--- config.mk ---
export PLATFORM = asap7
export DESIGN_NAME = i2c_temp_master
export DESIGN_NICKNAME = d
export VERILOG_FILES = /design/src/rtl/i2c_temp_master.sv
export SDC_FILE = /design/constraint.sdc
export NUM_CORES = 1
export LEC_CHECK = 0
export BUFFER_PORTS_ARGS = -buffer_cell BUFx2_ASAP7_75t_R
export CAP_MARGIN = 20
export CORE_UTILIZATION = 25
export CORNER = TC
export CTS_CLUSTER_SIZE = 40
export DETAILED_ROUTE_END_ITERATION = 7
export PLACE_DENSITY = 0.45
export RECOVER_POWER = 50
export SYNTH_ARGS = -nofsm -noshare
export SYNTH_HDL_FRONTEND = slang
export SYNTH_SLANG_ARGS = --single-unit
--- constraint.sdc ---
# times in ps, capacitances in fF
create_clock -name clk -period 292 [get_ports clk]
set_input_delay 43.8 -clock clk [delete_from_list [all_inputs] [get_ports clk]]
set_output_delay 43.8 -clock clk [all_outputs]
set_load 5 [all_outputs]
--- src/rtl/i2c_temp_master.sv ---
// I2C master that reads a 16-bit temperature word (addr+R, two data bytes)
// and hands it to the UART formatter with a one-cycle valid pulse.
module i2c_temp_master #(
    parameter int unsigned CLK_DIV    = 4,
    parameter logic [6:0]  SLAVE_ADDR = 7'h48
) (
    input  logic        clk,
    input  logic        rst_n,
    input  logic        start,
    input  logic        scl_in,
    input  logic        sda_in,
    output logic        scl_oe,
    output logic        sda_oe,
    output logic        busy,
    output logic [15:0] temp_data,
    output logic        data_valid,
    output logic        ack_err
);
    localparam int unsigned     DW        = (CLK_DIV > 1) ? $clog2(CLK_DIV) : 1;
    localparam logic [DW-1:0]   DIV_LAST  = DW'(CLK_DIV - 1);
    localparam logic [7:0]      ADDR_BYTE = {SLAVE_ADDR, 1'b1};

    typedef enum logic [3:0] {
        S_IDLE, S_START, S_ADDR, S_AACK, S_RD0, S_MACK, S_RD1, S_MNACK, S_STOP, S_DONE
    } state_t;

    state_t      state, state_n;
    logic [DW-1:0] div, div_n;
    logic [1:0]  phase, phase_n;
    logic [2:0]  bitcnt, bitcnt_n;
    logic [15:0] shreg, shreg_n;
    logic [15:0] temp_n;
    logic        acked, acked_n;
    logic        ack_err_n;
    logic        in_slot, hold, tick, sample, slot_end;

    always_ff @(posedge clk or negedge rst_n) begin
        if (!rst_n) begin
            state     <= S_IDLE;
            div       <= '0;
            phase     <= '0;
            bitcnt    <= '0;
            shreg     <= '0;
            temp_data <= '0;
            acked     <= 1'b0;
            ack_err   <= 1'b0;
        end else begin
            state     <= state_n;
            div       <= div_n;
            phase     <= phase_n;
            bitcnt    <= bitcnt_n;
            shreg     <= shreg_n;
            temp_data <= temp_n;
            acked     <= acked_n;
            ack_err   <= ack_err_n;
        end
    end

    always_comb begin
        state_n    = state;
        bitcnt_n   = bitcnt;
        shreg_n    = shreg;
        temp_n     = temp_data;
        acked_n    = acked;
        ack_err_n  = 1'b0;
        scl_oe     = 1'b0;
        sda_oe     = 1'b0;
        data_valid = 1'b0;
        busy       = (state != S_IDLE) && (state != S_DONE);

        in_slot  = state inside {S_ADDR, S_AACK, S_RD0, S_MACK, S_RD1, S_MNACK};
        // Clock stretch: freeze the divider while the responder holds SCL low in p2
        hold     = in_slot && (phase == 2'd2) && !scl_in;
        tick     = busy && !hold && (div == DIV_LAST);
        sample   = tick && (phase == 2'd2);
        slot_end = tick && (phase == 2'd3);

        if (!busy)
            div_n = '0;
        else if (hold)
            div_n = div;
        else
            div_n = tick ? '0 : div + 1'b1;
        phase_n = !busy ? 2'd0 : (tick ? phase + 2'd1 : phase);

        if (in_slot)
            scl_oe = (phase == 2'd0) || (phase == 2'd3);

        case (state)
            S_IDLE: begin
                if (start) begin
                    state_n  = S_START;
                    acked_n  = 1'b0;
                    bitcnt_n = '0;
                end
            end
            S_START: begin
                scl_oe = phase[1];
                sda_oe = 1'b1;
                if (slot_end) state_n = S_ADDR;
            end
            S_ADDR: begin
                sda_oe = ~ADDR_BYTE[3'd7 - bitcnt];
                if (slot_end) begin
                    bitcnt_n = bitcnt + 3'd1;
                    if (bitcnt == 3'd7) state_n = S_AACK;
                end
            end
            S_AACK: begin
                if (sample) begin
                    if (sda_in) ack_err_n = 1'b1;
                    else        acked_n   = 1'b1;
                end
                if (slot_end) state_n = acked ? S_RD0 : S_STOP;
            end
            S_RD0, S_RD1: begin
                if (sample) shreg_n = {shreg[14:0], sda_in};
                if (slot_end) begin
                    bitcnt_n = bitcnt + 3'd1;
                    if (bitcnt == 3'd7) state_n = (state == S_RD0) ? S_MACK : S_MNACK;
                end
            end
            S_MACK: begin
                sda_oe = 1'b1;
                if (slot_end) state_n = S_RD1;
            end
            S_MNACK: begin
                if (slot_end) state_n = S_STOP;
            end
            S_STOP: begin
                scl_oe = (phase == 2'd0);
                sda_oe = !phase[1];
                if (slot_end) begin
                    state_n = S_DONE;
                    if (acked) temp_n = shreg;
                end
            end
            S_DONE: begin
                data_valid = acked;
                state_n    = S_IDLE;
            end
            default: state_n = S_IDLE;
        endcase
    end
endmodule

==> results of run 1 <==
-- cell type report --
type / instances / share of cell area [%]
sequential: 45 / 37.5
multi-input combinational: 140 / 33.1
timing repair buffer: 61 / 12.2
tap: 86 / 5.52
inverter: 49 / 5.00
tie: 45 / 4.33
clock buffer: 5 / 1.12
clock inverter: 3 / 1.12
-- registers in the layout, summed over array words and instances (netlist names) --
name	cells
temp_data	16
state	4
div	2
acked	1
bitcnt	3
shreg	16
ack_err	1
phase	2
-- how the worst max path moves through the flow --
stage	depth (start not counted)	to	startpoint	slack, ps
after floorplan	7	shreg[10]	state[0]	31
after global placement	5	shreg[4]	state[2]	19
after detailed placement	5	shreg[15]	state[2]	17
after CTS	5	scl_oe	state[0]	-23
after global routing	5	sda_oe	state[0]	-28
final	5	scl_oe	state[1]	-19
-- tightest hold or removal path, cell delays in order --
cell and delay (ps):
BUFx2 13, BUFx2 17, BUFx2 29
-- stage by stage --
step / total power [W] / utilization [%] / hold slack (ps) / cells
after floorplan: 0.000520 / - / 22.6 / 293
after global placement: 0.000565 / 30.1 / 47.0 / 402
after detailed placement: 0.000563 / 30.1 / 46.9 / 402
after CTS: 0.000719 / 32.3 / 9.71 / 427
after global routing: 0.000768 / 32.9 / 6.88 / 434
final: 0.000736 / 32.9 / 7.25 / 434
-- timing repair --
action,in CTS,in global routing
setup endpoints to repair,4,20
hold endpoints to repair,10,0
setup buffers,14,6
cloned,0,1
gates resized for setup,10,7
pin swaps,7,9
hold buffers,3,0
-- metal layers --
metal / wire length (um) / vias up / global-route usage, %
M4: 50 / 21 / 1.74
M5: 11 / 0 / 1.11
M7: 0 / - / 0
M2: 291 / 1435 / 10.5
M3: 359 / 94 / 9.45
M6: 0 / 0 / 0
M1: - / 998 / -
-- logic make-up (layout without fill, tap and decap cells) --
kind of cell / count (synthesis) / after routing / share of synthesized area (%)
and+or+nand+nor: 81 / 81 / 23.2
other: 1 / 45 / 0.123
xor gates and xnor gates: 2 / 2 / 0.944
AOI/OAI and AO/OA: 57 / 57 / 17.2
buffers and inverters: 63 / 118 / 10.5
DFF: 45 / 45 / 48.0
-- power groups by stage --
stage               combinational (W)  sequential [W]  clock [W]
floorplan                    0.000262        0.000259          0
global placement             0.000290        0.000275          0
detailed placement           0.000289        0.000275          0
CTS                          0.000343        0.000265   0.000112
global route                 0.000381        0.000268   0.000119
finish                       0.000364        0.000264   0.000109
-- layout by cell type, fill, tap and decap left out, types with 3 or more instances in the layout --
master and n:
BUFx2 25, OR2x2 6, OA211x2 4, BUFx3 26
AND2x4 3, OR4x1 3, AO32x1 3, TIEHIx1 45
OR5x1 18, BUFx4 5, AND3x1 10, OR3x1 3
INVx1 45, OAI21x1 3, BUFx6f 10, OA21x2 33
DFFASRHQNx1 45, NAND2x1 21, NOR3x1 3, NOR2x1 3
AND2x2 3, AO21x1 9
==> impl_metrics.csv, run 1 <==
group,metric,value,unit
outcome,status,"finished with violations",
outcome,violations,"setup timing",
power,ir_worst_vdd,3.54,mV
grt,grt_pass1_wl,1160,um
final_layout,seq_area,17.1,sq um
final_layout,fillers,670,
place,gp_congestion,0.518,
grt,grt.total_usage,4.67,%
synth,synth_cell_types,34,
grt,grt_max_degree,37,
final_layout,stdcell_area,45.4,sq um
floorplanning,coreArea,138,sq um
floorplanning,rows,43,
routing,routed_wl,713,um
floorplanning,initial_core_util,25.8,%
synth,synth.top_cell.area_share,48.0,%
critical_path,cpLargestDelayFamily,"flip-flops",
critical_path,slowest_stage,"DFFASRHQNx1",
clocking,cts_tree,"built",
power,internal_power,0.000437,W
final_layout,drive_above_1_share,36.8,%
worst_hold_path,min_path_type,"input pin to async pin",
critical_path,r2r_setup_slack,0.4,ps
synth,synth_area,35.5,sq um
floorplanning,die_h,13.9,um
timing,setup_slack,-18.6,ps
critical_path,reg2reg_from,"state[1]",
synth,synth_top_area_cell,"DFFASRHQNx1",
routing,wl_per_cell,1.64,um
routing,drtIter0Drc,54,
critical_path,worstRegToRegCells,9,
clocking,cts_buffers,5,
floorplanning,die-area,194,sq um
routing,antenna_left,0,
timing,tns,-50.4,ps
place,dpl_worst_slack,16.8,ps
place,placed_cell_area,41.5,sq um
flow_run,maxCapViolCount,0,
final_layout,syn_to_final_growth,28.0,%
synth,synth_flop_cell,"DFFASRHQNx1",
power,cellLeakagePower,36.4,nW
final_layout,final_net_count,352,
synth,synthCells,249,
critical_path,cp_cell_sequence,"BUFx6f, AND2x4, OA21x2, AO32x1, BUFx3",
power,p_comb_share,49.4,%
synth,synthArstFlopShare,100,%
critical_path,r2r_end,"shreg[15]",
power,swShare,40.6,%
synth,syn_avg_cell_area,0.143,sq um
grt,grt_pass1_vias,2398,
timing,tightest_slew,165,ps
routing,drc,0,
timing,fin_crit_sh,106,%
timing,finalSetupViolations,4,
routing,drt_first_pass_iters,2,
timing,layout_min_cycle_time,311,ps
floorplanning,pin_count,26,
floorplanning,fp.dieW,13.9,um
critical_path,required,248,ps
critical_path,worstPathMaxFanout,4,
timing,rsz0062_at_grt,"true",
synth,synth.area.top_cells,"DFFASRHQNx1 (48%), OA21x2 (9.5%), OR5x1 (5.9%)",
final_layout,antenna_cells,0,
timing,slew_viol_final,0,
timing,skew,4.82,ps
place,dp.final_hpwl,475,um
clocking,root_buffer,"BUFx4",
critical_path,crit_type,"flip-flop to output port",
synth,yosysMostFrequentCell,"INVx1",
critical_path,slowest_delay,76,ps
synth,ys_seq_area_share,48.0,%
timing,slew_headroom,48.6,%
synth,yosysWarningCount,1,
timing,finalHoldViolations,0,
synth,ys_seq_elements,45,
critical_path,critPathBufInv,2,
clocking,htree_levels,2,
power,clockPowerShare,14.8,%
power,seqPwrFrac,35.8,%
synth,post_synth_most_frequent_cells,"INVx1 (46), DFFASRHQNx1 (45), OA21x2 (33), NAND2x1 (21), OR5x1 (18)",
clocking,clkSinkCount,45,
clocking,clk-insertion-delay-late,61,ps
critical_path,cp-end-kind,"output port",
critical_path,arrival,267,ps
clocking,cts_buffer_depth,2,
critical_path,start_kind,"flip-flop",
routing,via_per_inst,5.87,
power,p_switching,0.000299,W
clocking,clk_pin_slew,31,ps
routing,vias,2548,
grt,grt_overflow,0,
place,portBuffers,25,
final_layout,multi_input_area,15.1,sq um
power,power_density,16200,mW/mm^2
timing,max_freq,3220,MHz
Power figures use the tool's default switching activity.
==> run 2: changes to the inputs <==
--- a/config.mk
+++ b/config.mk
@@ -9,10 +9,11 @@
 export CAP_MARGIN = 20
 export CORE_UTILIZATION = 25
 export CORNER = TC
-export CTS_CLUSTER_SIZE = 40
+export CTS_CLUSTER_SIZE = 10
 export DETAILED_ROUTE_END_ITERATION = 7
-export PLACE_DENSITY = 0.45
+export PLACE_DENSITY = 0.5
 export RECOVER_POWER = 50
+export SLEW_MARGIN = 15
 export SYNTH_ARGS = -nofsm -noshare
 export SYNTH_HDL_FRONTEND = slang
 export SYNTH_SLANG_ARGS = --single-unit
==> impl_metrics.csv, run 2 (synthesis gave the netlist of run 1 again) <==
group,metric,value,unit
grt,grt_pass1_vias,2377,
timing,tightest_slew,211,ps
clocking,cts_buffer_depth,2,
timing,fin_crit_sh,106,%
grt,grt.total_usage,4.45,%
final_layout,reg_top3,"shreg: 16 flops, temp_data: 16 flops, state: 4 flops",
final_layout,layoutNonFillerInstCount,431,
floorplanning,die_h,13.9,um
clocking,htree_levels,2,
timing,setup_slack,-17.1,ps
flow_run,maxCapViolCount,0,
critical_path,r2r_setup_slack,-3,ps
worst_hold_path,min_path_type,"input pin to async pin",
final_layout,antenna_cells,0,
critical_path,r2r_end,"shreg[5]",
critical_path,cp-startpoint,"state[2]",
place,place_inst,399,
clocking,clk-insertion-delay-late,59,ps
floorplanning,coreArea,138,sq um
clocking,clkSinkCount,45,
final_layout,syn_to_final_growth,27.3,%
power,power_density,16400,mW/mm^2
grt,grt_max_degree,46,
clocking,clk_pin_slew,30,ps
critical_path,crit_type,"flip-flop to output port",
critical_path,worstPathMaxFanout,4,
floorplanning,pin_count,26,
floorplanning,fp.dieW,13.9,um
routing,antenna_left,0,
outcome,status,"finished with violations",
critical_path,reg2reg_from,"state[2]",
floorplanning,initial_core_util,25.8,%
critical_path,endpoint,"scl_oe",
timing,rsz0062_at_grt,"true",
critical_path,arrival,265,ps
clocking,root_buffer,"BUFx4",
grt,grt_overflow,0,
final_layout,final_net_count,349,
routing,routed_wl,675,um
place,dp.final_hpwl,459,um
timing,layout_min_cycle_time,309,ps
timing,max_freq,3240,MHz
routing,vias,2516,
power,cellLeakagePower,36.6,nW
timing,finalSetupViolations,5,
routing,drt_first_pass_iters,3,
critical_path,worstRegToRegCells,6,
routing,drc,0,
routing,drtIter0Drc,65,
timing,finalHoldViolations,0,
timing,slew_headroom,34.1,%
clocking,cts_buffers,5,
final_layout,postLayoutCoreUtil,32.8,%
power,ir_worst_vdd,4.19,mV
critical_path,cp-end-kind,"output port",
floorplanning,die-area,194,sq um
place,dpl_worst_slack,10.2,ps
final_layout,layout_common_cells,"DFFASRHQNx1 (45), TIEHIx1 (45), INVx1 (44)",
floorplanning,rows,43,
place,portBuffers,25,
routing,wl_per_cell,1.57,um
timing,slew_viol_final,0,
critical_path,start_kind,"flip-flop",
clocking,cts_tree,"built",
final_layout,drive_above_1_share,36.8,%
grt,grt_pass1_wl,1120,um
timing,skew,3.94,ps
place,gp_congestion,0.513,
routing,via_per_inst,5.84,
outcome,violations,"setup timing",
critical_path,required,248,ps
run 2: changes by cell type in the layout (fill, tap and decap cells not counted), sizes merged:
cell and change:
CKINVDC -1, BUF -2
run 2: worst min path at each step:
| stage | from | end | slack [ps] |
|---|---|---|---|
| global route | sda_in | ack_err | 16 |
| floorplan | rst_n | ack_err | 23 |
| CTS | sda_in | ack_err | 17 |
| finish | rst_n | bitcnt[2] | 17 |
| detailed placement | sda_in | ack_err | 68 |
| global placement | sda_in | ack_err | 67 |
run 2: report_power, final:
| part | switching, W | leakage [nW] | internal [W] |
|---|---|---|---|
| sequential | 0.0000501 | 6.67 | 0.000211 |
| combinational | 0.000180 | 28.7 | 0.000186 |
| clock | 0.0000666 | 1.16 | 0.0000499 |
| total | 0.000296 | 36.6 | 0.000447 |
run 2: area by class of cell:
cell class | instances | area (sq um)
fillers | 650 | 92.7
flip-flops and latches | 45 | 17.1
multi-input cells | 140 | 15.1
repair buffers | 58 | 5.34
well taps | 86 | 2.51
inverters | 49 | 2.32
tie cells | 45 | 1.97
clock buffers | 6 | 0.714
clock inverters | 2 | 0.204
run 2: critical path, cell delays in order, from the launching register on:
cell and delay [ps]:
DFFASRHQNx1 73, BUFx6f 28, BUFx6f 19, NAND2x2 12
AO21x1 20, AO32x1 28, BUFx3 26
run 2: metrics by stage:
stage	instance area, sq um	hold slack [ps]	total power [W]	TNS (ps)
floorplan	37.4	22.6	0.000520	0
global placement	41.2	67.5	0.000560	0
detailed placement	41.2	67.8	0.000560	0
CTS	44.6	17.2	0.000736	-83.6
global route	45.2	16.3	0.000773	-127
finish	45.2	17.2	0.000743	-53.6
run 2: metal layers:
layer / vias up / global-route usage [%] / wire length [um]
M7: - / 0 / 0
M6: 0 / 0 / 0
M5: 0 / 0.899 / 10
M4: 15 / 1.85 / 50
M3: 80 / 8.90 / 332
M2: 1430 / 10.0 / 282
M1: 991 / - / -
run 2: timing repair:
item	in CTS	in global routing
cloned	0	0
endpoints found under the setup margin	4	20
hold buffers	1	0
gates resized for setup	17	4
hold endpoints to repair	1	0
setup buffers	19	4
pin swaps	17	21
==> run 3: changes to the inputs <==
--- a/config.mk
+++ b/config.mk
@@ -7,11 +7,13 @@
 export LEC_CHECK = 0
 export BUFFER_PORTS_ARGS = -buffer_cell BUFx2_ASAP7_75t_R
 export CAP_MARGIN = 20
-export CORE_UTILIZATION = 25
+export CELL_PAD_IN_SITES_DETAIL_PLACEMENT = 2
+export CELL_PAD_IN_SITES_GLOBAL_PLACEMENT = 2
+export CORE_UTILIZATION = 40
 export CORNER = TC
 export CTS_CLUSTER_SIZE = 10
 export DETAILED_ROUTE_END_ITERATION = 7
-export PLACE_DENSITY = 0.5
+export PLACE_DENSITY = 0.89
 export RECOVER_POWER = 50
 export SLEW_MARGIN = 15
 export SYNTH_ARGS = -nofsm -noshare
==> impl_metrics.csv, run 3 (synthesis gave the netlist of run 1 again) <==
group,metric,value,unit
floorplanning,fp.dieW,11.4,um
final_layout,final_net_count,349,
timing,fin_crit_sh,110,%
critical_path,crit_type,"flip-flop to output port",
grt,grt_overflow,0,
timing,rsz0062_at_grt,"true",
floorplanning,rows,34,
timing,setup_slack,-29.6,ps
timing,finalHoldViolations,0,
critical_path,reg2reg_from,"state[3]",
place,gp_congestion,0.541,
clocking,cts_buffer_depth,2,
final_layout,reg_top3,"shreg: 16 flops, temp_data: 16 flops, state: 4 flops",
place,portBuffers,25,
critical_path,start_kind,"flip-flop",
final_layout,drive_above_1_share,36.5,%
place,dpl_worst_slack,10.6,ps
grt,grt_pass1_wl,1300,um
power,power_density,16400,mW/mm^2
floorplanning,die-area,130,sq um
timing,finalSetupViolations,4,
final_layout,syn_to_final_growth,25.1,%
timing,tightest_slew,207,ps
grt,grt_busiest_layer,"M2",
power,ir_worst_vdd,3.59,mV
final_layout,antenna_cells,0,
outcome,status,"finished with violations",
routing,wl_per_cell,2.09,um
routing,drtIter0Drc,64,
grt,use_m3,15.8,%
routing,drc,0,
routing,antenna_left,0,
grt,grt_pass1_vias,2528,
critical_path,worstRegToRegCells,6,
timing,skew,7.10,ps
floorplanning,coreArea,86.3,sq um
grt,grtUsagem2,17.9,%
routing,routed_wl,864,um
power,cellLeakagePower,36.1,nW
grt,grt.total_usage,7.64,%
flow_run,maxCapViolCount,0,
routing,via_per_inst,6.52,
clocking,clkSinkCount,45,
timing,layout_min_cycle_time,322,ps
worst_hold_path,min_path_type,"input pin to async pin",
floorplanning,initial_core_util,41.2,%
routing,vias,2692,
critical_path,worstPathMaxFanout,4,
clocking,clk_pin_slew,46,ps
floorplanning,pin_count,26,
outcome,violations,"setup timing",
floorplanning,die_h,11.4,um
critical_path,r2r_setup_slack,1,ps
critical_path,endpoint,"scl_oe",
final_layout,postLayoutCoreUtil,51.5,%
clocking,htree_levels,2,
final_layout,layout_common_cells,"INVx1 (46), DFFASRHQNx1 (45), TIEHIx1 (45)",
grt,grt_max_degree,46,
clocking,root_buffer,"BUFx2",
timing,slew_viol_final,0,
timing,max_freq,3110,MHz
timing,tns,-83.8,ps
place,dp.final_hpwl,505,um
critical_path,arrival,278,ps
critical_path,r2r_end,"shreg[8]",
clocking,cts_buffers,5,
timing,slew_headroom,35.2,%
critical_path,cp-startpoint,"state[2]",
final_layout,final_common_cell,"INVx1",
routing,drt_first_pass_iters,4,
timing,holdWs,11.8,ps
clocking,cts_tree,"built",
clocking,clk-insertion-delay-late,58,ps
critical_path,cp-end-kind,"output port",
critical_path,required,248,ps
grt,grtUsagem4,1.68,%
[run 3: worst min path at each step]
stage | startpoint | to | slack, ps | cells after the start
after floorplan | rst_n | ack_err | 23 | 0
after global placement | sda_in | ack_err | 68 | 2
after detailed placement | sda_in | ack_err | 68 | 2
after CTS | sda_in | ack_err | 16 | 3
after global routing | sda_in | ack_err | 14 | 3
final | rst_n | temp_data[7] | 12 | 1
[run 3: cell type report]
type | count | area (sq um)
Clock buffer | 6 | 0.437
Clock inverter | 2 | 0.175
Fill cell | 580 | 41.8
Inverter | 49 | 2.26
Multi-Input combinational cell | 141 | 15.3
Sequential cell | 45 | 17.1
Tap cell | 68 | 1.98
Tie cell | 45 | 1.97
Timing Repair Buffer | 57 | 5.25
[run 3: metal layers]
| layer | wire (um) | part of all wire (%) |
|---|---|---|
| M2 | 341 | 39 |
| M3 | 447 | 52 |
| M4 | 55 | 6.4 |
| M5 | 18 | 2.1 |
| M6 | 0 | 0 |
| M7 | 0 | 0 |
[run 3: worst max-delay path, stage by stage, from the launching register on]
cell and delay (ps):
DFFASRHQNx1 81, BUFx6f 29, NAND3x1 30, OA21x2 28, AO32x1 26, BUFx3 25
[run 3: where the power goes]
group / internal, W / switching, W
sequential: 0.000210 / 0.0000555
combinational: 0.000183 / 0.000190
clock: 0.0000246 / 0.0000640
total: 0.000417 / 0.000309
[run 3: stage by stage]
step                power, W  cells  cell area, sq um
floorplan           0.000520    293              37.4
global placement    0.000554    381              40.7
detailed placement  0.000560    381              40.7
CTS                 0.000697    408              43.5
global route        0.000749    413              44.4
finish              0.000727    413              44.4
[run 3: timing repair]
item | CTS | global route
gates cloned | 0 | 1
setup buffers | 18 | 6
resized for setup | 10 | 7
endpoints found under the setup margin | 4 | 22
endpoints found under the hold margin | 1 | 0
pin swaps | 4 | 5
hold buffers | 1 | 0
